The PDK used here is ASAP7 with modified .lib files: the timing, capacitance and power values were changed, while the .lef, .gds and wire RC files are unchanged. All results below are for the modified .lib, and differ from what the original PDK gives.

===== config.mk =====
export PLATFORM = asap7
export DESIGN_NAME = cdc_hs_arbiter
export DESIGN_NICKNAME = d
export VERILOG_FILES = /design/src/rtl/cdc_hs_arbiter.sv
export SDC_FILE = /design/constraint.sdc
export NUM_CORES = 1
export LEC_CHECK = 0
export ABC_AREA = 1
export BC_NLDM_LIB_FILES = /design/modified/asap7sc7p5t_AO_RVT_FF_nldm_211120.lib /design/modified/asap7sc7p5t_INVBUF_RVT_FF_nldm_220122.lib /design/modified/asap7sc7p5t_OA_RVT_FF_nldm_211120.lib /design/modified/asap7sc7p5t_SIMPLE_RVT_FF_nldm_211120.lib /design/modified/asap7sc7p5t_SEQ_RVT_FF_nldm_220123.lib
export BUFFER_PORTS_ARGS = -buffer_cell BUFx2_ASAP7_75t_R
export CORE_UTILIZATION = 44
export CORNER = BC
export DETAILED_ROUTE_END_ITERATION = 8
export GPL_TIMING_DRIVEN = 0
export PLACE_DENSITY = 0.72
export SYNTH_ARGS = -nofsm -noshare
export SYNTH_HDL_FRONTEND = slang
export SYNTH_SLANG_ARGS = --single-unit

===== constraint.sdc =====
# times in ps, capacitances in fF
create_clock -name src_clk -period 586 [get_ports src_clk]
set_input_delay 117.2 -clock src_clk [delete_from_list [all_inputs] [get_ports src_clk]]
set_output_delay 117.2 -clock src_clk [all_outputs]
set_load 10 [all_outputs]

===== src/rtl/cdc_hs_arbiter.sv =====
// Round-robin arbiter that funnels NumReq requesters into one handshake CDC source channel,
// holding each granted transfer until hs_ready_i and inserting one idle GAP cycle afterwards.
module cdc_hs_arbiter #(
    parameter int  NumReq        = 4,
    parameter int  DataWidth     = 32,
    parameter int  TimeoutCycles = 1023,
    localparam int IdWidth       = $clog2(NumReq)
) (
    input  logic                          src_clk,
    input  logic                          reset,
    input  logic [NumReq-1:0]             req_valid_i,
    input  logic [NumReq*DataWidth-1:0]   req_data_i,
    output logic [NumReq-1:0]             req_ready_o,
    output logic [IdWidth+DataWidth-1:0]  hs_data_o,
    output logic                          hs_valid_o,
    input  logic                          hs_ready_i,
    output logic [IdWidth-1:0]            grant_id_o,
    output logic                          busy_o,
    output logic                          timeout_o
);

    localparam int IdxWidth = IdWidth + 1;
    localparam int WdWidth  = $clog2(TimeoutCycles + 1);

    typedef enum logic [1:0] {
        ST_IDLE,
        ST_SEND,
        ST_GAP
    } state_e;

    state_e                 state_q, state_d;
    logic [IdWidth-1:0]     last_grant_q, last_grant_d;
    logic [WdWidth-1:0]     wd_q, wd_d;
    logic [IdWidth-1:0]     hold_id_q, hold_id_d;
    logic [DataWidth-1:0]   hold_data_q, hold_data_d;
    logic                   hs_valid_q, hs_valid_d;
    logic                   busy_q, busy_d;
    logic                   timeout_q, timeout_d;

    logic                   grant_found;
    logic [IdWidth-1:0]     grant_idx;
    logic [IdxWidth-1:0]    cand;
    logic                   grant_en;

    // Round-robin search starting one past the last winner; cand never exceeds 2*NumReq-1,
    // so a single conditional subtract implements the wrap.
    // NOTE: every variable assigned in an always_comb gets a default first, so no path leaves it unassigned and no latch is inferred.
    always_comb begin
        grant_found = 1'b0;
        grant_idx   = '0;
        cand        = '0;
        for (int i = 0; i < NumReq; i++) begin
            cand = {1'b0, last_grant_q} + IdxWidth'(1) + IdxWidth'(i);
            if (cand >= IdxWidth'(NumReq)) begin
                cand = cand - IdxWidth'(NumReq);
            end
            if (!grant_found && req_valid_i[cand[IdWidth-1:0]]) begin
                grant_found = 1'b1;
                grant_idx   = cand[IdWidth-1:0];
            end
        end
    end

    assign grant_en = (state_q == ST_IDLE) && grant_found && !reset;

    always_comb begin
        req_ready_o = '0;
        if (grant_en) begin
            req_ready_o[grant_idx] = 1'b1;
        end
    end

    always_comb begin
        state_d      = state_q;
        last_grant_d = last_grant_q;
        wd_d         = wd_q;
        hold_id_d    = hold_id_q;
        hold_data_d  = hold_data_q;
        timeout_d    = timeout_q;

        unique case (state_q)
            ST_IDLE: begin
                if (grant_found) begin
                    state_d      = ST_SEND;
                    last_grant_d = grant_idx;
                    hold_id_d    = grant_idx;
                    hold_data_d  = req_data_i[int'(grant_idx)*DataWidth +: DataWidth];
                    wd_d         = '0;
                end
            end
            ST_SEND: begin
                if (hs_ready_i) begin
                    state_d = ST_GAP;
                end else if (wd_q != WdWidth'(TimeoutCycles)) begin
                    wd_d = wd_q + WdWidth'(1);
                end
                // The cycle in which the count reaches the limit raises the flag even when
                // hs_ready_i completes the transfer in that same cycle.
                if (wd_q >= WdWidth'(TimeoutCycles - 1)) begin
                    timeout_d = 1'b1;
                end
            end
            ST_GAP: begin
                state_d = ST_IDLE;
            end
            default: begin
                state_d = ST_IDLE;
            end
        endcase

        hs_valid_d = (state_d == ST_SEND);
        busy_d     = (state_d != ST_IDLE);
    end

    // NOTE: sequential state is updated with non-blocking assignments so every flop samples pre-edge values.
    always_ff @(posedge src_clk) begin
        if (reset) begin
            state_q      <= ST_IDLE;
            last_grant_q <= IdWidth'(NumReq - 1);
            wd_q         <= '0;
            // NOTE: the hold register is a plain register, not a memory, and is reset so hs_data_o is defined from the first cycle.
            hold_id_q    <= '0;
            hold_data_q  <= '0;
            hs_valid_q   <= 1'b0;
            busy_q       <= 1'b0;
            timeout_q    <= 1'b0;
        end else begin
            state_q      <= state_d;
            last_grant_q <= last_grant_d;
            wd_q         <= wd_d;
            hold_id_q    <= hold_id_d;
            hold_data_q  <= hold_data_d;
            hs_valid_q   <= hs_valid_d;
            busy_q       <= busy_d;
            timeout_q    <= timeout_d;
        end
    end

    assign hs_data_o  = {hold_id_q, hold_data_q};
    assign hs_valid_o = hs_valid_q;
    assign grant_id_o = hold_id_q;
    assign busy_o     = busy_q;
    assign timeout_o  = timeout_q;

endmodule


===== asap7_excerpts/config.mk =====
# Excerpt of asap7/config.mk
# A value set with ?= is a default, which the design's own settings replace.
export DONT_USE_CELLS          = *x1p*_ASAP7* *xp*_ASAP7*
export DONT_USE_CELLS          += SDF* ICG*
export MIN_ROUTING_LAYER       ?= M2
export MIN_CLK_ROUTING_LAYER   ?= M4
export MAX_ROUTING_LAYER       ?= M7

===== asap7_excerpts/tech.lef =====
# Excerpt of asap7/lef/asap7_tech_1x_201209.lef
LAYER M1
  TYPE ROUTING ;
  DIRECTION VERTICAL ;
  PITCH 0.036 ;
  WIDTH 0.018 ;
END M1
LAYER M2
  TYPE ROUTING ;
  DIRECTION HORIZONTAL ;
  WIDTH 0.018 ;
  PITCH 0.045 0.036 ;
END M2
LAYER M3
  TYPE ROUTING ;
  DIRECTION VERTICAL ;
  PITCH 0.036 ;
  WIDTH 0.018 ;
END M3
LAYER M4
  TYPE ROUTING ;
  DIRECTION HORIZONTAL ;
  PITCH 0.048 ;
  WIDTH 0.024 ;
END M4
LAYER M5
  TYPE ROUTING ;
  DIRECTION VERTICAL ;
  PITCH 0.048 ;
  WIDTH 0.024 ;
END M5
LAYER M6
  TYPE ROUTING ;
  DIRECTION HORIZONTAL ;
  PITCH 0.064 ;
  WIDTH 0.032 ;
END M6
LAYER M7
  TYPE ROUTING ;
  DIRECTION VERTICAL ;
  PITCH 0.064 ;
  WIDTH 0.032 ;
  TYPE ROUTING ;
  DIRECTION VERTICAL ;
END M7
# Excerpt of asap7/lef/asap7sc7p5t_28_R_1x_220121a.lef
SITE asap7sc7p5t
  CLASS CORE ;
  SIZE 0.054 BY 0.270 ;
END asap7sc7p5t

===== asap7_excerpts/setRC.tcl =====
# Excerpt of asap7/setRC.tcl
# Resistance in kohm and capacitance in fF, per um of wire. Final timing uses extracted values instead.
set_layer_rc -layer M2 -resistance 4.62311E-02 -capacitance 1.84542E-01
set_layer_rc -layer M3 -resistance 3.63251E-02 -capacitance 1.53955E-01
set_layer_rc -layer M4 -resistance 2.03083E-02 -capacitance 1.89434E-01
set_layer_rc -layer M5 -resistance 1.93005E-02 -capacitance 1.71593E-01
set_layer_rc -layer M6 -resistance 1.18619E-02 -capacitance 1.76146E-01
set_layer_rc -layer M7 -resistance 1.25311E-02 -capacitance 1.47030E-01
set_wire_rc -signal -resistance 3.23151E-02 -capacitance 1.73323E-01
set_wire_rc -clock -resistance 5.13971E-02 -capacitance 1.44549E-01

===== asap7_excerpts/modified/cells.lib =====
/* modified .lib (not the original values) */
/* An excerpt, not the whole library; the values are the modified ones that the flow read. It holds,
   for a selection of cell families, the type with the most instances after synthesis of run 1. It
   also covers part of the worst setup path after layout of run 1. Some of that path's arcs have
   their delay table, with only the index points near the path's slews and loads. Further tables are
   examples, with their first few index points only. All files have the units and conditions of the
   first. Everything else is left out. */
/* /design/modified/asap7sc7p5t_AO_RVT_FF_nldm_211120.lib (modified) */
library (asap7sc7p5t_AO_RVT_FF_nldm_211120) {
  delay_model : table_lookup;
  capacitive_load_unit (1,ff);
  leakage_power_unit : "1pW";
  time_unit : "1ps";
  voltage_unit : "1V";
  nom_voltage : 0.77;
  lu_table_template (delay_template_7x7_x1) {
    variable_1 : input_net_transition;
    variable_2 : total_output_net_capacitance;
  }
  power_lut_template (power_template_7x7_x1) {
    variable_1 : input_transition_time;
    variable_2 : total_output_net_capacitance;
  }
  cell (AOI21x1_ASAP7_75t_R) {
    area : 0.11664;
    leakage_power () {
      value : 159.161;
    }
    pin (Y) {
      direction : output;
      function : "(!A1 * !B) + (!A2 * !B)";
      timing () {
        related_pin : "A1";
        timing_sense : negative_unate;
        timing_type : combinational;
        cell_rise (delay_template_7x7_x1) {
          index_1 ("5, 10, 20");
          index_2 ("0.36, 0.72");
          values ( \
            "7.10209, 8.3352", \
            "8.22094, 9.59178", \
            "9.7517, 11.3302" \
          );
        }
      }
      internal_power () {
        related_pin : "B";
        when : "(!A1 * !A2)";
        rise_power (power_template_7x7_x1) {
          index_1 ("5, 10");
          index_2 ("0.36, 0.72");
          values ( \
            "0.21112, 0.214228", \
            "0.207567, 0.209292" \
          );
        }
      }
    }
    pin (A1) {
      direction : input;
      capacitance : 0.967036;
    }
    pin (A2) {
      direction : input;
      capacitance : 0.850021;
    }
    pin (B) {
      direction : input;
      capacitance : 0.968464;
    }
  }
}
/* /design/modified/asap7sc7p5t_INVBUF_RVT_FF_nldm_220122.lib (modified) */
library (asap7sc7p5t_INVBUF_RVT_FF_nldm_211120) {
  lu_table_template (delay_template_7x7_x1) {
    variable_1 : input_net_transition;
    variable_2 : total_output_net_capacitance;
  }
  cell (BUFx2_ASAP7_75t_R) {
    area : 0.0729;
    leakage_power () {
      value : 126.989;
    }
    pin (Y) {
      direction : output;
      function : "A";
      timing () {
        related_pin : "A";
        timing_sense : positive_unate;
        timing_type : combinational;
        cell_fall (delay_template_7x7_x1) {
          index_1 ("5, 10, 20");
          index_2 ("1.44, 2.88, 5.76");
          values ( \
            "13.797, 16.0737, 20.0036", \
            "15.484, 17.7625, 21.6622", \
            "18.7034, 20.9908, 24.8933" \
          );
        }
      }
    }
    pin (A) {
      direction : input;
      capacitance : 0.617435;
    }
  }
  cell (INVx1_ASAP7_75t_R) {
    area : 0.04374;
    leakage_power () {
      value : 52.8382;
    }
    pin (Y) {
      direction : output;
      function : "!A";
      timing () {
        related_pin : "A";
        timing_sense : negative_unate;
        timing_type : combinational;
        cell_rise (delay_template_7x7_x1) {
          index_1 ("5, 10, 20");
          index_2 ("2.88, 5.76");
          values ( \
            "15.7516, 26.6383", \
            "18.127, 29.0704", \
            "23.147, 34.0962" \
          );
        }
      }
    }
    pin (A) {
      direction : input;
      capacitance : 0.738413;
    }
  }
}
/* /design/modified/asap7sc7p5t_OA_RVT_FF_nldm_211120.lib (modified) */
library (asap7sc7p5t_OA_RVT_FF_nldm_211120) {
  lu_table_template (delay_template_7x7_x1) {
    variable_1 : input_net_transition;
    variable_2 : total_output_net_capacitance;
  }
  cell (OAI21x1_ASAP7_75t_R) {
    area : 0.11664;
    leakage_power () {
      value : 206.043;
    }
    pin (Y) {
      direction : output;
      function : "(!A1 * !A2) + (!B)";
      timing () {
        related_pin : "A1";
        timing_sense : negative_unate;
        timing_type : combinational;
        cell_rise (delay_template_7x7_x1) {
          index_1 ("5, 10");
          index_2 ("0.72, 1.44, 2.88");
          values ( \
            "10.6737, 13.3561, 18.5458", \
            "12.7813, 15.4216, 20.6272" \
          );
        }
      }
    }
    pin (A1) {
      direction : input;
      capacitance : 1.22682;
    }
    pin (A2) {
      direction : input;
      capacitance : 1.06813;
    }
    pin (B) {
      direction : input;
      capacitance : 1.3651;
    }
  }
}
/* /design/modified/asap7sc7p5t_SIMPLE_RVT_FF_nldm_211120.lib (modified) */
library (asap7sc7p5t_SIMPLE_RVT_FF_nldm_250407) {
  lu_table_template (delay_template_7x7) {
    variable_1 : input_net_transition;
    variable_2 : total_output_net_capacitance;
  }
  power_lut_template (power_template_7x7) {
    variable_1 : input_transition_time;
    variable_2 : total_output_net_capacitance;
  }
  cell (AND3x1_ASAP7_75t_R) {
    area : 0.08748;
    cell_leakage_power : 102.527;
    leakage_power () {
      value : 102.527;
    }
    pin (Y) {
      direction : output;
      function : "(A * B * C)";
      timing () {
        related_pin : "A";
        timing_sense : positive_unate;
        timing_type : combinational;
        cell_rise (delay_template_7x7) {
          index_1 ("40, 80");
          index_2 ("0.72, 1.44, 2.88");
          values ( \
            "27.9118, 31.0692, 36.5555", \
            "33.7132, 36.9031, 42.3316" \
          );
        }
      }
    }
    pin (A) {
      direction : input;
      capacitance : 0.522658;
    }
    pin (B) {
      direction : input;
      capacitance : 0.489958;
    }
    pin (C) {
      direction : input;
      capacitance : 0.516334;
    }
  }
  cell (NAND2x1_ASAP7_75t_R) {
    area : 0.08748;
    cell_leakage_power : 100.771;
    leakage_power () {
      value : 100.771;
    }
    pin (Y) {
      direction : output;
      function : "(!A) + (!B)";
      timing () {
        related_pin : "B";
        timing_sense : negative_unate;
        timing_type : combinational;
        cell_rise (delay_template_7x7) {
          index_1 ("10, 20");
          index_2 ("5.76, 11.52, 23.04");
          values ( \
            "24.4413, 41.6466, 75.855", \
            "28.2708, 45.5384, 79.7846" \
          );
        }
      }
    }
    pin (A) {
      direction : input;
      capacitance : 1.02503;
    }
    pin (B) {
      direction : input;
      capacitance : 1.02652;
    }
  }
  cell (NOR2x1_ASAP7_75t_R) {
    area : 0.08748;
    cell_leakage_power : 105.966;
    leakage_power () {
      value : 105.966;
    }
    pin (Y) {
      direction : output;
      function : "(!A * !B)";
      timing () {
        related_pin : "B";
        timing_sense : negative_unate;
        timing_type : combinational;
        cell_rise (delay_template_7x7) {
          index_1 ("20, 40, 80");
          index_2 ("2.88, 5.76, 11.52");
          values ( \
            "16.3684, 23.8618, 38.6546", \
            "20.9371, 30.0901, 45.1159", \
            "27.0275, 39.0425, 57.5385" \
          );
        }
      }
      internal_power () {
        related_pin : "B";
        rise_power (power_template_7x7) {
          index_1 ("5, 10, 20");
          index_2 ("0.72, 1.44");
          values ( \
            "0.699332, 0.715494", \
            "0.681364, 0.694766", \
            "0.678188, 0.684989" \
          );
        }
      }
    }
    pin (A) {
      direction : input;
      capacitance : 1.05676;
    }
    pin (B) {
      direction : input;
      capacitance : 1.07106;
    }
  }
  cell (OR2x2_ASAP7_75t_R) {
    area : 0.08748;
    cell_leakage_power : 238.162;
    leakage_power () {
      value : 238.162;
    }
    pin (Y) {
      direction : output;
      function : "(A) + (B)";
      timing () {
        related_pin : "A";
        timing_sense : positive_unate;
        timing_type : combinational;
        cell_rise (delay_template_7x7) {
          index_1 ("5, 10");
          index_2 ("1.44, 2.88, 5.76");
          values ( \
            "18.2831, 21.2979, 26.6126", \
            "20.2808, 23.2878, 28.6124" \
          );
        }
      }
    }
    pin (A) {
      direction : input;
      capacitance : 0.574119;
    }
    pin (B) {
      direction : input;
      capacitance : 0.572042;
    }
  }
  cell (XOR2x2_ASAP7_75t_R) {
    area : 0.16038;
    cell_leakage_power : 250.775;
    leakage_power () {
      value : 250.775;
    }
    pin (Y) {
      direction : output;
      function : "(A * !B) + (!A * B)";
      timing () {
        related_pin : "A";
        timing_sense : non_unate;
        timing_type : combinational;
        cell_rise (delay_template_7x7) {
          index_1 ("5, 10");
          index_2 ("1.44, 2.88");
          values ( \
            "26.9915, 30.0124", \
            "28.7061, 31.7317" \
          );
        }
      }
    }
    pin (A) {
      direction : input;
      capacitance : 1.00578;
    }
    pin (B) {
      direction : input;
      capacitance : 1.09256;
    }
  }
}
/* /design/modified/asap7sc7p5t_SEQ_RVT_FF_nldm_220123.lib (modified) */
library (asap7sc7p5t_SEQ_RVT_FF_nldm_220123) {
  lu_table_template (delay_template_7x7) {
    variable_1 : input_net_transition;
    variable_2 : total_output_net_capacitance;
  }
  power_lut_template (passive_power_template_7x1) {
    variable_1 : input_transition_time;
  }
  cell (DFFHQNx1_ASAP7_75t_R) {
    area : 0.2916;
    leakage_power () {
      value : 179.331;
    }
    pin (QN) {
      direction : output;
      function : "IQN";
      timing () {
        related_pin : "CLK";
        timing_sense : non_unate;
        timing_type : rising_edge;
        cell_rise (delay_template_7x7) {
          index_1 ("5, 10, 20");
          index_2 ("0.72, 1.44");
          values ( \
            "29.7043, 32.6359", \
            "31.0885, 33.985", \
            "33.3447, 36.278" \
          );
        }
      }
    }
    pin (CLK) {
      direction : input;
      capacitance : 0.391508;
      internal_power () {
        when : "(!D * !QN)";
        fall_power (passive_power_template_7x1) {
          index_1 ("5, 10, 20");
          values ( \
            "0.459861, 0.456149, 0.452845" \
          );
        }
      }
    }
    pin (D) {
      direction : input;
      capacitance : 0.466012;
    }
    ff (IQN,IQNN) {
      clocked_on : "CLK";
      next_state : "!D";
    }
  }
}

The following results are with the modified .lib, not the original.
After elaboration in Yosys (flattened, before gate mapping)
Cells that the tools add are included.
- register bits after elaboration: 51
- input bits: 135
- output and inout port bits: 43
- word-level logic and storage cells: 81
- $add $sub $neg: 9
- $lt $le $gt $ge: 11
- eq/ne operators: 6
- shift operators: 1
- mux-type cells: 30
- reductions and logical operators: 16
- operator list (operator ; number):
    variable part select 128 x 8 -> 32 bit ; 1
    two-way mux 10 bit ; 3
    two-way mux 2 bit ; 10
    case mux 10 bit (2 select lines) ; 1
    less-than comparator 2 x 3 -> 1 bit, second input constant ; 5
    >= comparator 3 bit, second input constant ; 4
    adder 10 x 1 -> 10 bit, second input constant ; 1
    >= comparator 10 bit, second input constant ; 1
    inequality test 10 bit, second input constant ; 1
    two-way mux 1 bit ; 9
    binary-select mux 1 bit (select 2 bit) ; 4
    subtractor 2 x 1 -> 2 bit, second input constant ; 4
    adder 3 x 2 -> 3 bit, second input constant ; 2
    logical AND 1 bit ; 6
    inequality test 2 bit, second input constant ; 3
    == test 2 x 1 -> 1 bit, second input constant ; 2
    zero test 1 bit ; 4
    two-way mux 4 bit ; 1
    case mux 2 bit (2 select lines) ; 1
    AND reduction 2 bit ; 2
    AND reduction 4 bit ; 1
    nonzero test 2 bit ; 2
    adder 2 x 1 -> 3 bit, second input constant ; 1
    adder 3 x 1 -> 3 bit, second input constant ; 1
    3 further kinds ; 3

Logic depth before layout (Yosys ltp)
Gate-level depths: netlist of run 1.
- depth in word-level cells: 20
- gate-level depth with buffers: 16

Worst setup path before layout of run 1
No wires, ideal clock.
- kind: input -> output
- start: in req_valid_i[2]
- end: out req_ready_o[0]
- arrival time: 356.5 ps
- slack: 112.3 ps
- stages on the path: 13
- cell sequence: INVx1 -> NOR2x1 -> NOR2x1 -> NOR2x1 -> NOR2x1 -> NAND2x2 -> NOR2x1 -> NAND2x1 -> AOI21x1 -> BUFx6f -> BUFx4f -> NOR2x1 -> AND3x1
- longest elaborated chain between the ends: 17
- elaborated cells between the ends (all ways): 30
- classes of those cells: order compare (2); mux (19); reduce/logical (9)
- ends and longest elaborated chain (what ; RTL line ; source):
    from (decl) ; 11 ; input logic [NumReq-1:0] req_valid_i,
    binary-select mux 1 bit (select 2 bit) ; 57 ; if (!grant_found && req_valid_i[cand[IdWidth-1:0]]) begin
    two-way mux 1 bit (not written as such) ; 57 ;
    two-way mux 1 bit ; 57 ;
    zero test 1 bit ; 57 ;
    logical AND 1 bit ; 57 ;
    two-way mux 1 bit ; 57 ;
    zero test 1 bit ; 57 ;
    logical AND 1 bit ; 57 ;
    two-way mux 1 bit ; 57 ;
    zero test 1 bit ; 57 ;
    logical AND 1 bit ; 57 ;
    two-way mux 2 bit ; 57 ;
    less-than comparator 2 x 3 -> 1 bit (not written as such) / >= comparator 2 x 1 -> 1 bit (equally long branches) ; 69 ; req_ready_o[grant_idx] = 1'b1;
    logical AND 1 bit (not written as such) ; 69 ;
    two-way mux 1 bit (not written as such) ; 69 ;
    demux 1 bit (select 2 bit) ; 69 ;
    two-way mux 4 bit (*) ; 68 ; if (grant_en) begin
    to (decl) ; 13 ; output logic [NumReq-1:0] req_ready_o,
Every way passes the cells marked *; elsewhere a longest branch is shown, timed or not. The select of a mux whose other input is x is not followed.

Worst setup path after layout of run 1
- start: in req_valid_i[2]
- end: out req_ready_o[3]
Same word-level chain as after synthesis.

Use of the excerpt's cells after synthesis of run 1
- cells by type (library cell ; number ; total area (µm²)):
    INVx1 ; 104 ; 4.549
    AOI21x1 ; 101 ; 11.781
    NOR2x1 ; 65 ; 5.686
    NAND2x1 ; 52 ; 4.549
    DFFHQNx1 ; 50 ; 14.580
    OAI21x1 ; 33 ; 3.849
    BUFx2 ; 26 ; 1.895
    AND3x1 ; 16 ; 1.400
    XOR2x2 ; 5 ; 0.802
    OR2x2 ; 2 ; 0.175
    types not in the excerpt (17) ; 123 ; 15.280
    all cells ; 577 ; 64.546

Slew, load and delay along the final worst setup path of run 1
Loads are pin plus wire capacitance. Wire resistance can move a delay away from a plain table lookup.
- kind: input -> output
- arrival at the input port: 117.2 ps
- arc by arc (library cell ; arc ; edges ; input wire delay (ps) ; slew at the input (ps) ; load (fF) ; arc delay (ps)):
    BUFx2 ; A -> Y ; fall -> fall ; 0.0 ; 0.1 ; 1.91 ; 12.9
    INVx1 ; A -> Y ; fall -> rise ; 0.1 ; 8.5 ; 2.96 ; 17.6
    NOR2x1 ; B -> Y ; rise -> fall ; 0.2 ; 29.0 ; 1.10 ; 11.4
    NOR2x1 ; A -> Y ; fall -> rise ; 0.1 ; 12.6 ; 3.58 ; 15.9
    NOR2x1 ; B -> Y ; rise -> fall ; 0.7 ; 25.2 ; 1.89 ; 13.6
    NOR2x1 ; B -> Y ; fall -> rise ; 0.1 ; 20.6 ; 4.71 ; 21.1
    NAND2x2 ; B -> Y ; rise -> fall ; 0.3 ; 32.9 ; 2.59 ; 12.4
    NOR3x1 ; A -> Y ; fall -> rise ; 0.2 ; 16.2 ; 1.89 ; 12.7
    INVx1 ; A -> Y ; rise -> fall ; 0.1 ; 20.8 ; 1.07 ; 12.7
    NAND2x1 ; B -> Y ; fall -> rise ; 0.1 ; 15.1 ; 8.34 ; 33.3
    NAND2x2 ; A -> Y ; rise -> fall ; 1.3 ; 64.8 ; 9.68 ; 25.0
    INVx3 ; A -> Y ; fall -> rise ; 1.3 ; 39.1 ; 9.38 ; 30.4
    AND3x1 ; A -> Y ; rise -> rise ; 1.0 ; 42.9 ; 0.92 ; 29.2
    BUFx2 ; A -> Y ; rise -> rise ; 0.1 ; 12.9 ; 10.19 ; 27.9
- arrival time: 399.6 ps
- required time: 468.8 ps
- slack: 69.2 ps

The following results are with the modified .lib, not the original.
==> metrics.md, run 1 <==
| Metric | Value |
|---|---|
| Synth top area share | `22.6%` |
| Fillcell total | `811` |
| Number of port buffers | `177` |
| WL M2 | `572 um` |
| Period utilization | `88.2%` |
| Nature of the critical path endpoint | `primary output` |
| Area grow syn2layout | `25.4%` |
| Detailed placer's ending HPWL | `1.37 mm` |
| Post-CTS Resized | `0` |
| F_max | `1940 MHz` |
| Crit path top cell by count | `NOR2x1` |
| Critical Path RT | `469 ps` |
| Worst-path clk slew | `21 ps` |
| CP Cell Sequence | `BUFx2 -> INVx1 -> NOR2x1 -> NOR2x1 -> NOR2x1 -> NOR2x1 -> NAND2x2 -> NOR3x1 -> INVx1 -> NAND2x1 -> NAND2x2 -> INVx3 -> AND3x1 -> BUFx2` |
| Total number of vias | `5,330` |
| Max clock buf depth | `2` |
| ANT nets after route | `0` |
| Slowest cell on the critical path | `NAND2x1` |
| Area of the die | `199 um^2` |
| Initial DRC count | `36` |
| Buf/Inv on CP | `5` |
| Width of the chip | `14.1 um` |
| WP data arrival | `400 ps` |
| Vias per inst | `6.27` |
| Cell area after layout | `80.9 um^2` |
| Seq/Total Area, Yosys | `22.6%` |
| Hold Path Origin | `wd_q[0]` |
| #FFs+latches synth | `50` |
| TritonCTS Buffers | `5` |
| Status | `finished clean` |
| Post-Syn Area | `64.5 um^2` |
| Die Height | `14.1 um` |
| Commonest non-fill, non-tap cell in the layout | `BUFx2` |
| Share of cells above drive strength 1 | `32.7%` |
| CP max FO | `9` |
| Predominant post-synthesis flop cell | `DFFHQNx1` |
| Synth cell types | `27` |
| Worst reg2reg setup slack | `289 ps` |
| Worst-Skew Late Latency | `45 ps` |
| Gr usage total | `9.96%` |
| Final setup viols | `0` |
| Largest cells by area after synthesis | `DFFHQNx1, AOI21x1, NOR3x1` |
| Worst r2r src | `last_grant_q[1]` |
| Synth Net Count | `712` |
| Setup tns final | `0 ps` |
| Critical path class | `primary input to primary output` |
| Critical Path Start | `req_valid_i[2]` |
| Leak | `73.3 nW` |
| DP Area | `80.0 um^2` |
| Switching portion of total power | `60.8%` |
| Skew final | `3.04 ps` |
| Fin. max-slew vios | `0` |
| Share of total power in combinational logic | `84.7%` |
| ANT cells | `0` |
| Pwr dens | `18,600 nW/um^2` |
| CTS H-tree lvls | `2` |
| DRT Pass-1 Iters | `3` |
| Ys Warns | `1` |
| Area leader, netlist | `DFFHQNx1` |
| Synthesized instance count | `577` |
| Gr ovfl total | `0` |
| DRC violations left | `0` |
| Sw Pwr | `0.915 mW` |
| Routability Congestion | `0.581` |
| Layout Nets | `896` |
| Vias in the first global route | `5,596` |
| M3 wire length | `742 um` |
| Crit path largest cell delay | `33 ps` |
| RSZ-0062 raised after global routing | `false` |
| First-pass GRT wire length | `2.54 mm` |
| Clock tree from TritonCTS | `built` |
| DR WL M4 | `205 um` |
| Ys async rst share | `0%` |
| Initial core utilization | `45.1%` |
| Finished Layout Cells | `850` |
| Clock share of power | `4.9%` |
| CTS root buffer | `BUFx4` |
| HP Class | `flip-flop to flip-flop` |
| Syn avg cell area | `0.112 um^2` |
| Clock Sinks | `50` |
| Setup crit start kind | `primary input` |
| DR WL/cell | `1.89 um` |
| Hold-fix buffers, CTS | `0` |
| Core Rows | `44` |
| Min cycle time layout | `517 ps` |
| Commonest non-fill, non-tap cells in the layout | `BUFx2, INVx1, AOI21x1` |
| Post-CTS Setup Bufs | `0` |
| Placed Cells incl. Taps | `842` |
| Maximum VDD drop | `4.93 mV` |
| Slew HR | `79.7%` |
| Top Family by Delay on Critical Path | `simple AND/OR/NAND/NOR gates` |
| Pint | `0.590 mW` |
| Final Hold Fails | `0` |
| Slew @ Worst Pin | `64.9 ps` |
| Largest net degree at the start of global routing | `18` |
| Reg power frac | `10.4%` |
| MaxCap Viol Count | `0` |
| Total I/O pin count | `178` |
| Post-Route WL | `1.60 mm` |
| Core ar. | `143 um^2` |
==> metal layers <==
metal,share of wire [%],track usage (%),vias up
M6,0,0,0
M2,36,20.7,2705
M1,-,-,2201
M7,0,0,-
M3,46,19.9,330
M4,13,4.57,94
M5,5.2,3.40,0
==> worst paths after layout <==
kind / cells after the start / to
setup / recovery: 14 / req_ready_o[3]
hold / removal: 1 / wd_q[0]
setup reg to reg: 11 / hold_data_q[15]
hold reg to reg: 1 / wd_q[0]
==> cell families after synthesis <==
kind of cell	count (synthesis)	synth area share, %
compound gates	186	31.7
xor+xnor	6	1.51
buf+inv	145	13.4
flops	50	22.6
simple gates	190	30.8
==> cells in the mapped netlist (2+ instances only) <==
master and number:
BUFx12f 4, INVx3 2, AOI211x1 3, INVx1 104, AOI21x1 101, BUFx6f 3, OAI21x1 33, BUFx3 4
OR2x2 2, NOR2x1 65, NOR3x1 40, OA21x2 3, BUFx2 26, NAND2x2 3, DFFHQNx1 50, AND3x1 16
AND2x2 8, NAND2x1 52, XOR2x2 5, AO21x1 46
==> final cells by class <==
type | count | area (um^2) | area share (%)
well taps | 88 | 2.57 | 3.17
multi-input cells | 382 | 41.3 | 51.1
clock buffers | 6 | 0.744 | 0.919
repair buffers | 177 | 12.9 | 15.9
flip-flops and latches | 50 | 14.6 | 18.0
inverters | 107 | 4.78 | 5.91
clock inverters | 2 | 0.175 | 0.216
plain buffers | 38 | 3.85 | 4.76
==> per-stage QoR <==
stage                     util (%)  hold slack (ps)  total power, mW  setup slack [ps]
after floorplan                  -             38.9             1.25               112
after global placement        55.9             39.8             1.42              77.6
after detailed placement      55.9             40.3             1.44              73.4
after CTS                     56.6             40.5             1.51              73.2
after global routing          56.6             42.7             1.56              57.0
final                         56.6             40.8             1.50              69.2
==> power by group through the flow <==
stage	registers (mW)	clock network, mW	logic [mW]
global route	0.159	0.0779	1.33
CTS	0.157	0.0737	1.28
detailed placement	0.160	0	1.28
floorplan	0.157	0	1.10
finish	0.157	0.0740	1.27
global placement	0.160	0	1.26
==> state kept, by name, indices dropped and copies added (netlist names) <==
| name | count |
|---|---|
| timeout_o | 1 |
| grant_id_o | 2 |
| hold_data_q | 32 |
| busy_o | 1 |
| state_q | 1 |
| wd_q | 10 |
| hs_valid_o | 1 |
| last_grant_q | 2 |
(Power assumes the default switching activity.)
==> run 2, diff against run 1 <==
--- a/config.mk
+++ b/config.mk
@@ -5,14 +5,13 @@
 export SDC_FILE = /design/constraint.sdc
 export NUM_CORES = 1
 export LEC_CHECK = 0
-export ABC_AREA = 1
 export BC_NLDM_LIB_FILES = /design/modified/asap7sc7p5t_AO_RVT_FF_nldm_211120.lib /design/modified/asap7sc7p5t_INVBUF_RVT_FF_nldm_220122.lib /design/modified/asap7sc7p5t_OA_RVT_FF_nldm_211120.lib /design/modified/asap7sc7p5t_SIMPLE_RVT_FF_nldm_211120.lib /design/modified/asap7sc7p5t_SEQ_RVT_FF_nldm_220123.lib
 export BUFFER_PORTS_ARGS = -buffer_cell BUFx2_ASAP7_75t_R
 export CORE_UTILIZATION = 44
 export CORNER = BC
 export DETAILED_ROUTE_END_ITERATION = 8
 export GPL_TIMING_DRIVEN = 0
-export PLACE_DENSITY = 0.72
+export PLACE_DENSITY = 0.76
 export SYNTH_ARGS = -nofsm -noshare
 export SYNTH_HDL_FRONTEND = slang
 export SYNTH_SLANG_ARGS = --single-unit
The following results are with the modified .lib, not the original.
==> run 2 against run 1 <==
Effect of this change: clock power shrank 21%; critical path type unchanged; maximum frequency rose by 14%; via count fell by 15%; register-to-register slack improved by 41 ps; first-iteration DRC count increased by 42%; critical endpoint is now req_ready_o[2]; core utilization grew 3.0 points; clock skew is 0.33 ps higher.
==> metrics.md, run 2 <==
| Metric | Value |
|---|---|
| Number of port buffers | `176 (-0.56%)` |
| Crit path largest cell delay | `44 ps (+10 ps)` |
| Area grow syn2layout | `33.0%` |
| Min cycle time layout | `455 ps (-61.6 ps)` |
| Nature of the critical path endpoint | `primary output` |
| Synthesized instance count | `428 (-26%)` |
| DRC violations left | `0 (unchanged)` |
| Final setup viols | `0 (unchanged)` |
| Share of total power in combinational logic | `56.7% (-28 points)` |
| Post-synth top cells | `AND2x2, OA21x2, INVx1, DFFHQNx1, OR3x1` |
| Predominant post-synthesis flop cell | `DFFHQNx1` |
| Sw Pwr | `0.159 mW (-83%)` |
| Biggest register | `hold_data_q` |
| CTS root buffer | `BUFx2` |
| Clock share of power | `16.0% (+11 points)` |
| Buf/Inv on CP | `4 (-1)` |
| Detailed placer's ending HPWL | `1.11 mm (-19%)` |
| Synth top area share | `30.6% (+8.0 points)` |
| HP Class | `flip-flop to flip-flop` |
| DRT Pass-1 Iters | `3 (unchanged)` |
| Area leader, netlist | `DFFHQNx1` |
| F_max | `2200 MHz (+14%)` |
| Core ar. | `106 um^2 (-26%)` |
| Layout Nets | `746 (-17%)` |
| Total I/O pin count | `178 (unchanged)` |
| Critical Path RT | `469 ps (about the same)` |
| DR WL/cell | `1.98 um (+5.1%)` |
| XOR/XNOR share of the synthesized area | `0% (-1.5 points)` |
| TritonCTS Buffers | `5 (unchanged)` |
| Pwr dens | `5790 nW/um^2 (-69%)` |
| Setup tns final | `0 ps (unchanged)` |
| Main combinational cell family by area after synthesis | `compound AO/OA/AOI/OAI gates` |
| Largest net degree at the start of global routing | `15 (-3)` |
| Post-CTS Setup Bufs | `0 (unchanged)` |
| Post-CTS Resized | `0 (unchanged)` |
| Total number of vias | `4,531 (-15%)` |
| Fin. max-slew vios | `0 (unchanged)` |
| Dpl ws | `133 ps (+59.2 ps)` |
| Leak | `67.5 nW (-8.0%)` |
| Compound-Gate Fraction of Synth Area | `29.6% (-2.2 points)` |
| Worst-path clk slew | `29 ps (+8 ps)` |
| Slowest cell on the critical path | `OR4x1` |
| #FFs+latches synth | `50 (unchanged)` |
| Worst r2r src | `last_grant_q[1]` |
| Count leader, synth | `AND2x2` |
| Fillcell total | `627 (-23%)` |
| Seq/Total Area, Yosys | `30.6% (+8.0 points)` |
| Ys Warns | `1 (unchanged)` |
| Commonest non-fill, non-tap cell in the layout | `BUFx2` |
| Vias in the first global route | `4,469 (-20%)` |
| MaxCap Viol Count | `0 (unchanged)` |
| CTS H-tree lvls | `2 (unchanged)` |
| Final worst slack | `131 ps (+61.6 ps)` |
| First-pass GRT wire length | `2.13 mm (-16%)` |
| RSZ-0062 raised after global routing | `false` |
| Skew final | `3.37 ps (+0.331 ps)` |
| WP data arrival | `338 ps (-62 ps)` |
| R2R depth | `8 (-3)` |
| WP depth | `9 (-5)` |
| Routability Congestion | `0.556 (-4.3%)` |
| Hold-fix buffers, CTS | `0 (unchanged)` |
| Fin util | `59.6% (+3.0 points)` |
| ANT nets after route | `0 (unchanged)` |
| CP Cell Sequence | `BUFx2 -> OR4x1 -> AND3x1 -> BUFx2 -> NAND2x1 -> OR2x2 -> BUFx2 -> NOR2x1 -> BUFx2` |
| Syn avg cell area | `0.111 um^2 (-0.48%)` |
| Setup crit start kind | `primary input` |
| Crit path top cell by count | `BUFx2` |
| Final Hold Fails | `0 (unchanged)` |
| Post-Route WL | `1.37 mm (-15%)` |
| Area of the die | `154 um^2 (-23%)` |
| Width of the chip | `12.4 um (-12%)` |
| Core Rows | `38 (-14%)` |
| Critical Path Start | `req_valid_i[1]` |
| Reg power frac | `27.3% (+17 points)` |
| Critical path class | `primary input to primary output` |
| Initial DRC count | `51 (+42%)` |
| Synth cell types | `26 (-3.7%)` |
| Slew @ Worst Pin | `58.8 ps (-6.01 ps)` |
| Slew HR | `81.6% (+1.9 points)` |
| Top Family by Delay on Critical Path | `simple AND/OR/NAND/NOR gates` |
| Maximum VDD drop | `1.91 mV (-61%)` |
| Post-Syn Area | `47.6 um^2 (-26%)` |
| Status | `finished clean` |
| ANT cells | `0 (unchanged)` |
| Clock tree from TritonCTS | `built` |
| Gr ovfl total | `0 (unchanged)` |
| Clock Sinks | `50 (unchanged)` |
| Largest cells by area after synthesis | `DFFHQNx1, AND2x2, OA21x2` |
| Worst-Skew Late Latency | `42 ps (-3 ps)` |
| Ys async rst share | `0% (unchanged)` |
| Commonest non-fill, non-tap cells in the layout | `BUFx2, AND2x2, OA21x2` |
| Period utilization | `77.7% (-11 points)` |
| Max reg flops | `32 (unchanged)` |
| Initial core utilization | `44.8% (-0.33 points)` |
| Worst setup path end | `req_ready_o[2]` |
| Worst reg2reg setup slack | `330 ps (+41 ps)` |
| Gr usage total | `10.8% (+0.82 points)` |
| Final Hold Slack | `34.7 ps (-6.17 ps)` |
| Adder-cell share of the synthesized area | `0% (unchanged)` |
| Largest regs | `hold_data_q: 32 flops, wd_q: 10 flops` |
| Vias per inst | `6.59 (+5.0%)` |
| Simple-Gate Fraction of Synth Area | `29.0% (-1.8 points)` |
| Max clock buf depth | `2 (unchanged)` |
| Total power | `0.367 mW (-76%)` |
| CP max FO | `10 (+1)` |
| Pint | `0.208 mW (-65%)` |
| Share of cells above drive strength 1 | `65.4% (+33 points)` |
| Die Height | `12.4 um (-12%)` |
| Synth Net Count | `563 (-21%)` |
| Switching portion of total power | `43.4% (-17 points)` |
| R2r endpoint | `hold_data_q[14]` |
## run 2: cell count changes after synthesis, moves of 45 or more
| cell | change |
|---|---|
| AOI21x1 | -99 |
| NOR2x1 | -61 |
| OA21x2 | +55 |
| AND2x2 | +73 |
| INVx1 | -52 |
| NAND2x1 | -45 |
## run 2: power by group through the flow
| stage | clock network (mW) | registers, mW | logic [mW] |
|---|---|---|---|
| 6_report | 0.0586 | 0.100 | 0.208 |
| 3_5_place_dp | 0 | 0.103 | 0.208 |
| 2_1_floorplan | 0 | 0.103 | 0.159 |
| 4_1_cts | 0.0590 | 0.100 | 0.208 |
| 5_1_grt | 0.0618 | 0.101 | 0.215 |
| 3_3_place_gp | 0 | 0.103 | 0.206 |
## run 2: cell families (layout without fill, tap and decap cells)
logic type,Yosys count,after routing
buf+inv,90,274
compound gates,134,134
flops,50,50
simple gates,154,154
## run 2: worst min-delay path by stage
stage	startpoint	end	slack, ps	cells after the start
6_report	timeout_o	timeout_o	35	1
5_1_grt	timeout_o	timeout_o	36	1
4_1_cts	timeout_o	timeout_o	34	1
3_5_place_dp	timeout_o	timeout_o	33	1
3_3_place_gp	timeout_o	timeout_o	33	1
2_1_floorplan	timeout_o	timeout_o	32	1
## run 2: layout make-up
cell class,instances,area [um^2],area share (%)
Buffer,36,2.78,4.39
Clock buffer,8,0.671,1.06
Inverter,54,2.39,3.77
Multi-Input combinational cell,288,27.9,44.0
Sequential cell,50,14.6,23.0
Tap cell,76,2.22,3.50
Timing Repair Buffer,176,12.8,20.2
## run 2: metal layers
layer,routed length (um),vias to the layer above,track usage [%]
M1,-,1815,-
M2,472,2290,22.1
M3,604,316,20.4
M4,171,108,5.05
M5,117,2,5.63
M6,0,0,0
M7,0,-,0
## run 2: metrics by stage
| step | std cells | instance area [um^2] |
|---|---|---|
| after global placement | 680 | 62.7 |
| after global routing | 688 | 63.4 |
| final | 688 | 63.4 |
| after CTS | 688 | 63.4 |
| after detailed placement | 680 | 62.7 |
| after floorplan | 428 | 47.6 |
==> run 3, diff against run 2 <==
--- a/config.mk
+++ b/config.mk
@@ -5,13 +5,14 @@
 export SDC_FILE = /design/constraint.sdc
 export NUM_CORES = 1
 export LEC_CHECK = 0
+export ABC_AREA = 1
 export BC_NLDM_LIB_FILES = /design/modified/asap7sc7p5t_AO_RVT_FF_nldm_211120.lib /design/modified/asap7sc7p5t_INVBUF_RVT_FF_nldm_220122.lib /design/modified/asap7sc7p5t_OA_RVT_FF_nldm_211120.lib /design/modified/asap7sc7p5t_SIMPLE_RVT_FF_nldm_211120.lib /design/modified/asap7sc7p5t_SEQ_RVT_FF_nldm_220123.lib
 export BUFFER_PORTS_ARGS = -buffer_cell BUFx2_ASAP7_75t_R
 export CORE_UTILIZATION = 44
 export CORNER = BC
 export DETAILED_ROUTE_END_ITERATION = 8
 export GPL_TIMING_DRIVEN = 0
-export PLACE_DENSITY = 0.76
+export PLACE_DENSITY = 0.75
 export SYNTH_ARGS = -nofsm -noshare
 export SYNTH_HDL_FRONTEND = slang
 export SYNTH_SLANG_ARGS = --single-unit
==> constraint.sdc (replaced) <==
# times in ps, capacitances in fF
create_clock -name src_clk -period 390 [get_ports src_clk]
set_input_delay 78 -clock src_clk [delete_from_list [all_inputs] [get_ports src_clk]]
set_output_delay 78 -clock src_clk [all_outputs]
set_load 10 [all_outputs]
The following results are with the modified .lib, not the original.
==> run 3 against run 2 <==
Effect of this change: critical endpoint is now req_ready_o[1]; first-iteration DRC count increased by 9.8%; die area increased by 29%; count of clock-buffer cells in the layout unchanged; register-to-register slack lost 250 ps; flip-flop and latch count did not move; critical path depth increased by 4; critical path type is now flip-flop to primary output; non-clock buffer count is 25 higher; clock skew down 1.5 ps; power grew to 6.6 times the previous value; global-route usage shrank 0.48 points; final area up 33%; setup slack got worse by 130 ps.
==> metrics.md, run 3 (same netlist as run 1, synthesis figures left out) <==
| Metric | Value |
|---|---|
| Critical Path RT | `312 ps (-157 ps)` |
| Area grow syn2layout | `30.6%` |
| Final setup viols | `0 (unchanged)` |
| Routability Congestion | `0.592 (+6.4%)` |
| DR top layer | `M5` |
| Largest net degree at the start of global routing | `17 (+2)` |
| Hold Path Origin | `wd_q[0]` |
| Hold Path End | `wd_q[0]` |
| Area of the die | `199 um^2 (+29%)` |
| Finished Layout Cells | `872 (+27%)` |
| Initial DRC count | `56 (+9.8%)` |
| Detailed placer's ending HPWL | `1.36 mm (+22%)` |
| Width of the chip | `14.1 um (+14%)` |
| Worst-Skew Late Latency | `44 ps (+2 ps)` |
| F_max | `2600 MHz` |
| CTS root buffer | `BUFx4` |
| Min cycle time layout | `385 ps` |
| Final Hold Slack | `41.2 ps (+6.54 ps)` |
| R2r endpoint | `hold_data_q[13]` |
| DP Area | `80.1 um^2 (+28%)` |
| Slew @ Worst Pin | `50.8 ps (-8.08 ps)` |
| Worst r2r src | `last_grant_q[0]` |
| WL M2 | `585 um (+24%)` |
| CP Cell Sequence | `BUFx6f -> XNOR2x1 -> NOR2x1 -> NOR2x1 -> NAND2x2 -> NOR2x2 -> NAND2x1 -> AOI21x1 -> BUFx6f -> NAND2x2 -> INVx3 -> AND3x4 -> BUFx6f` |
| Initial core utilization | `45.1% (+0.33 points)` |
| Fin. max-slew vios | `0 (unchanged)` |
| Hold-fix buffers, CTS | `0 (unchanged)` |
| Commonest non-fill, non-tap cells in the layout | `BUFx2, INVx1, AOI21x1` |
| Placed Cells incl. Taps | `842 (+24%)` |
| Critical Path Start | `last_grant_q[0]` |
| Commonest non-fill, non-tap cell in the layout | `BUFx2` |
| DR WL M4 | `183 um (+7.0%)` |
| R2R depth | `14 (+6)` |
| Biggest register | `hold_data_q` |
| Worst reg2reg setup slack | `81 ps (-249 ps)` |
| Post-Route WL | `1.65 mm (+21%)` |
| Clock Sinks | `50 (unchanged)` |
| ANT cells | `0 (unchanged)` |
| Setup crit start kind | `flip-flop` |
| CTS H-tree lvls | `2 (unchanged)` |
| DRC violations left | `0 (unchanged)` |
| Gr usage total | `10.3% (-0.48 points)` |
| Core Rows | `44 (+16%)` |
| WP data arrival | `307 ps (-31 ps)` |
| Nature of the critical path endpoint | `primary output` |
| Total number of vias | `5,392 (+19%)` |
| ANT nets after route | `0 (unchanged)` |
| Pwr dens | `28,900 nW/um^2 (+400%)` |
| TritonCTS Buffers | `5 (unchanged)` |
| Status | `finished clean` |
| Slowest cell on the critical path | `DFFHQNx1` |
| Skew final | `1.83 ps (-1.54 ps)` |
| DR WL/cell | `1.90 um (-4.4%)` |
| Leak | `78.4 nW (+16%)` |
| Crit path top cell by count | `BUFx6f` |
| Crit path largest cell delay | `40 ps (-4 ps)` |
| RSZ-0062 raised after global routing | `true` |
| Max clock buf depth | `2 (unchanged)` |
| Worst-path clk slew | `18 ps (-11 ps)` |
| Number of port buffers | `177 (+0.57%)` |
| Hold Crit Depth | `1 (unchanged)` |
| Final Hold Fails | `0 (unchanged)` |
| M3 wire length | `797 um (+32%)` |
| Clock tree from TritonCTS | `built` |
| Total I/O pin count | `178 (unchanged)` |
| Dpl ws | `-49.0 ps (-182 ps)` |
| Core ar. | `143 um^2 (+34%)` |
| Share of cells above drive strength 1 | `36.4% (-29 points)` |
| Die Height | `14.1 um (+14%)` |
| Vias in the first global route | `5,582 (+25%)` |
| Cell area after layout | `84.3 um^2 (+33%)` |
| Slew HR | `84.1% (+2.5 points)` |
| Final worst slack | `5.23 ps (-126 ps)` |
| Largest regs | `hold_data_q: 32 flops, wd_q: 10 flops` |
| Layout Nets | `918 (+23%)` |
| Gr ovfl total | `0 (unchanged)` |
| CP max FO | `6 (-4)` |
| Critical path class | `flip-flop to primary output` |
| HP Class | `flip-flop to flip-flop` |
| MaxCap Viol Count | `0 (unchanged)` |
| First-pass GRT wire length | `2.58 mm (+21%)` |
| Maximum VDD drop | `7.73 mV (+300%)` |
| DRT Pass-1 Iters | `3 (unchanged)` |
| Period utilization | `98.7%` |
| Max reg flops | `32 (unchanged)` |
| Vias per inst | `6.18 (-6.1%)` |
run 3: cell count changes in the layout (fill, tap and decap cells not counted), sizes merged, moves of 40 or more:
cell	previous run	this run
OA21	58	3
NOR3	0	40
OR3	42	0
AOI21	2	101
NOR2	4	66
NAND2	7	55
AND2	82	9
INV	54	107
run 3: repair_timing:
item / CTS / global route
setup endpoints to repair: 4 / 4
setup buffers: 9 / 12
cloned: 0 / 2
pin swaps: 5 / 8
resized for setup: 24 / 10
run 3: final cells by class:
type	count	area, um^2
buffer	37	3.99
clock buffer	8	0.816
fill	806	58.8
inverter	107	4.84
multi-input combinational	382	42.3
sequential	50	14.6
tap	88	2.57
timing repair buffer	200	15.2
run 3: metrics by stage:
| step | total power [mW] | utilization, % | setup TNS [ps] |
|---|---|---|---|
| 6_report | 2.44 | 58.9 | 0 |
| 5_1_grt | 2.54 | 58.9 | -21.7 |
| 4_1_cts | 2.37 | 57.7 | 0 |
| 3_5_place_dp | 2.17 | 56.0 | -180 |
| 3_3_place_gp | 2.14 | 56.0 | -167 |
| 2_1_floorplan | 1.88 | - | 0 |
run 3: how the worst max path moves through the flow:
stage,depth (start not counted),end
2_1_floorplan,13,req_ready_o[0]
3_5_place_dp,14,req_ready_o[3]
5_1_grt,13,req_ready_o[1]
4_1_cts,14,req_ready_o[0]
6_report,13,req_ready_o[1]
3_3_place_gp,14,req_ready_o[3]
run 3: worst max-delay path, delay by kind of cell (launching register included):
family,cells,cell delay [ps]
simple gates,7,113
buf+inv,4,66
flops,1,40
xor+xnor,1,26
compound gates,1,11
run 3: power breakdown:
group          switching (mW)  total [mW]  internal [mW]  leakage (nW)
logic                    1.33        2.10          0.771          68.0
registers              0.0396       0.238          0.198          9.55
clock network          0.0529      0.0997         0.0468         0.889
run 3: routing by layer:
metal  global-route usage [%]  vias to the layer above
M1                          -                     2245
M2                       20.9                     2728
M3                       21.4                      328
M4                       3.78                       91
M5                       3.84                        0
M6                          0                        0
M7                          0                        -
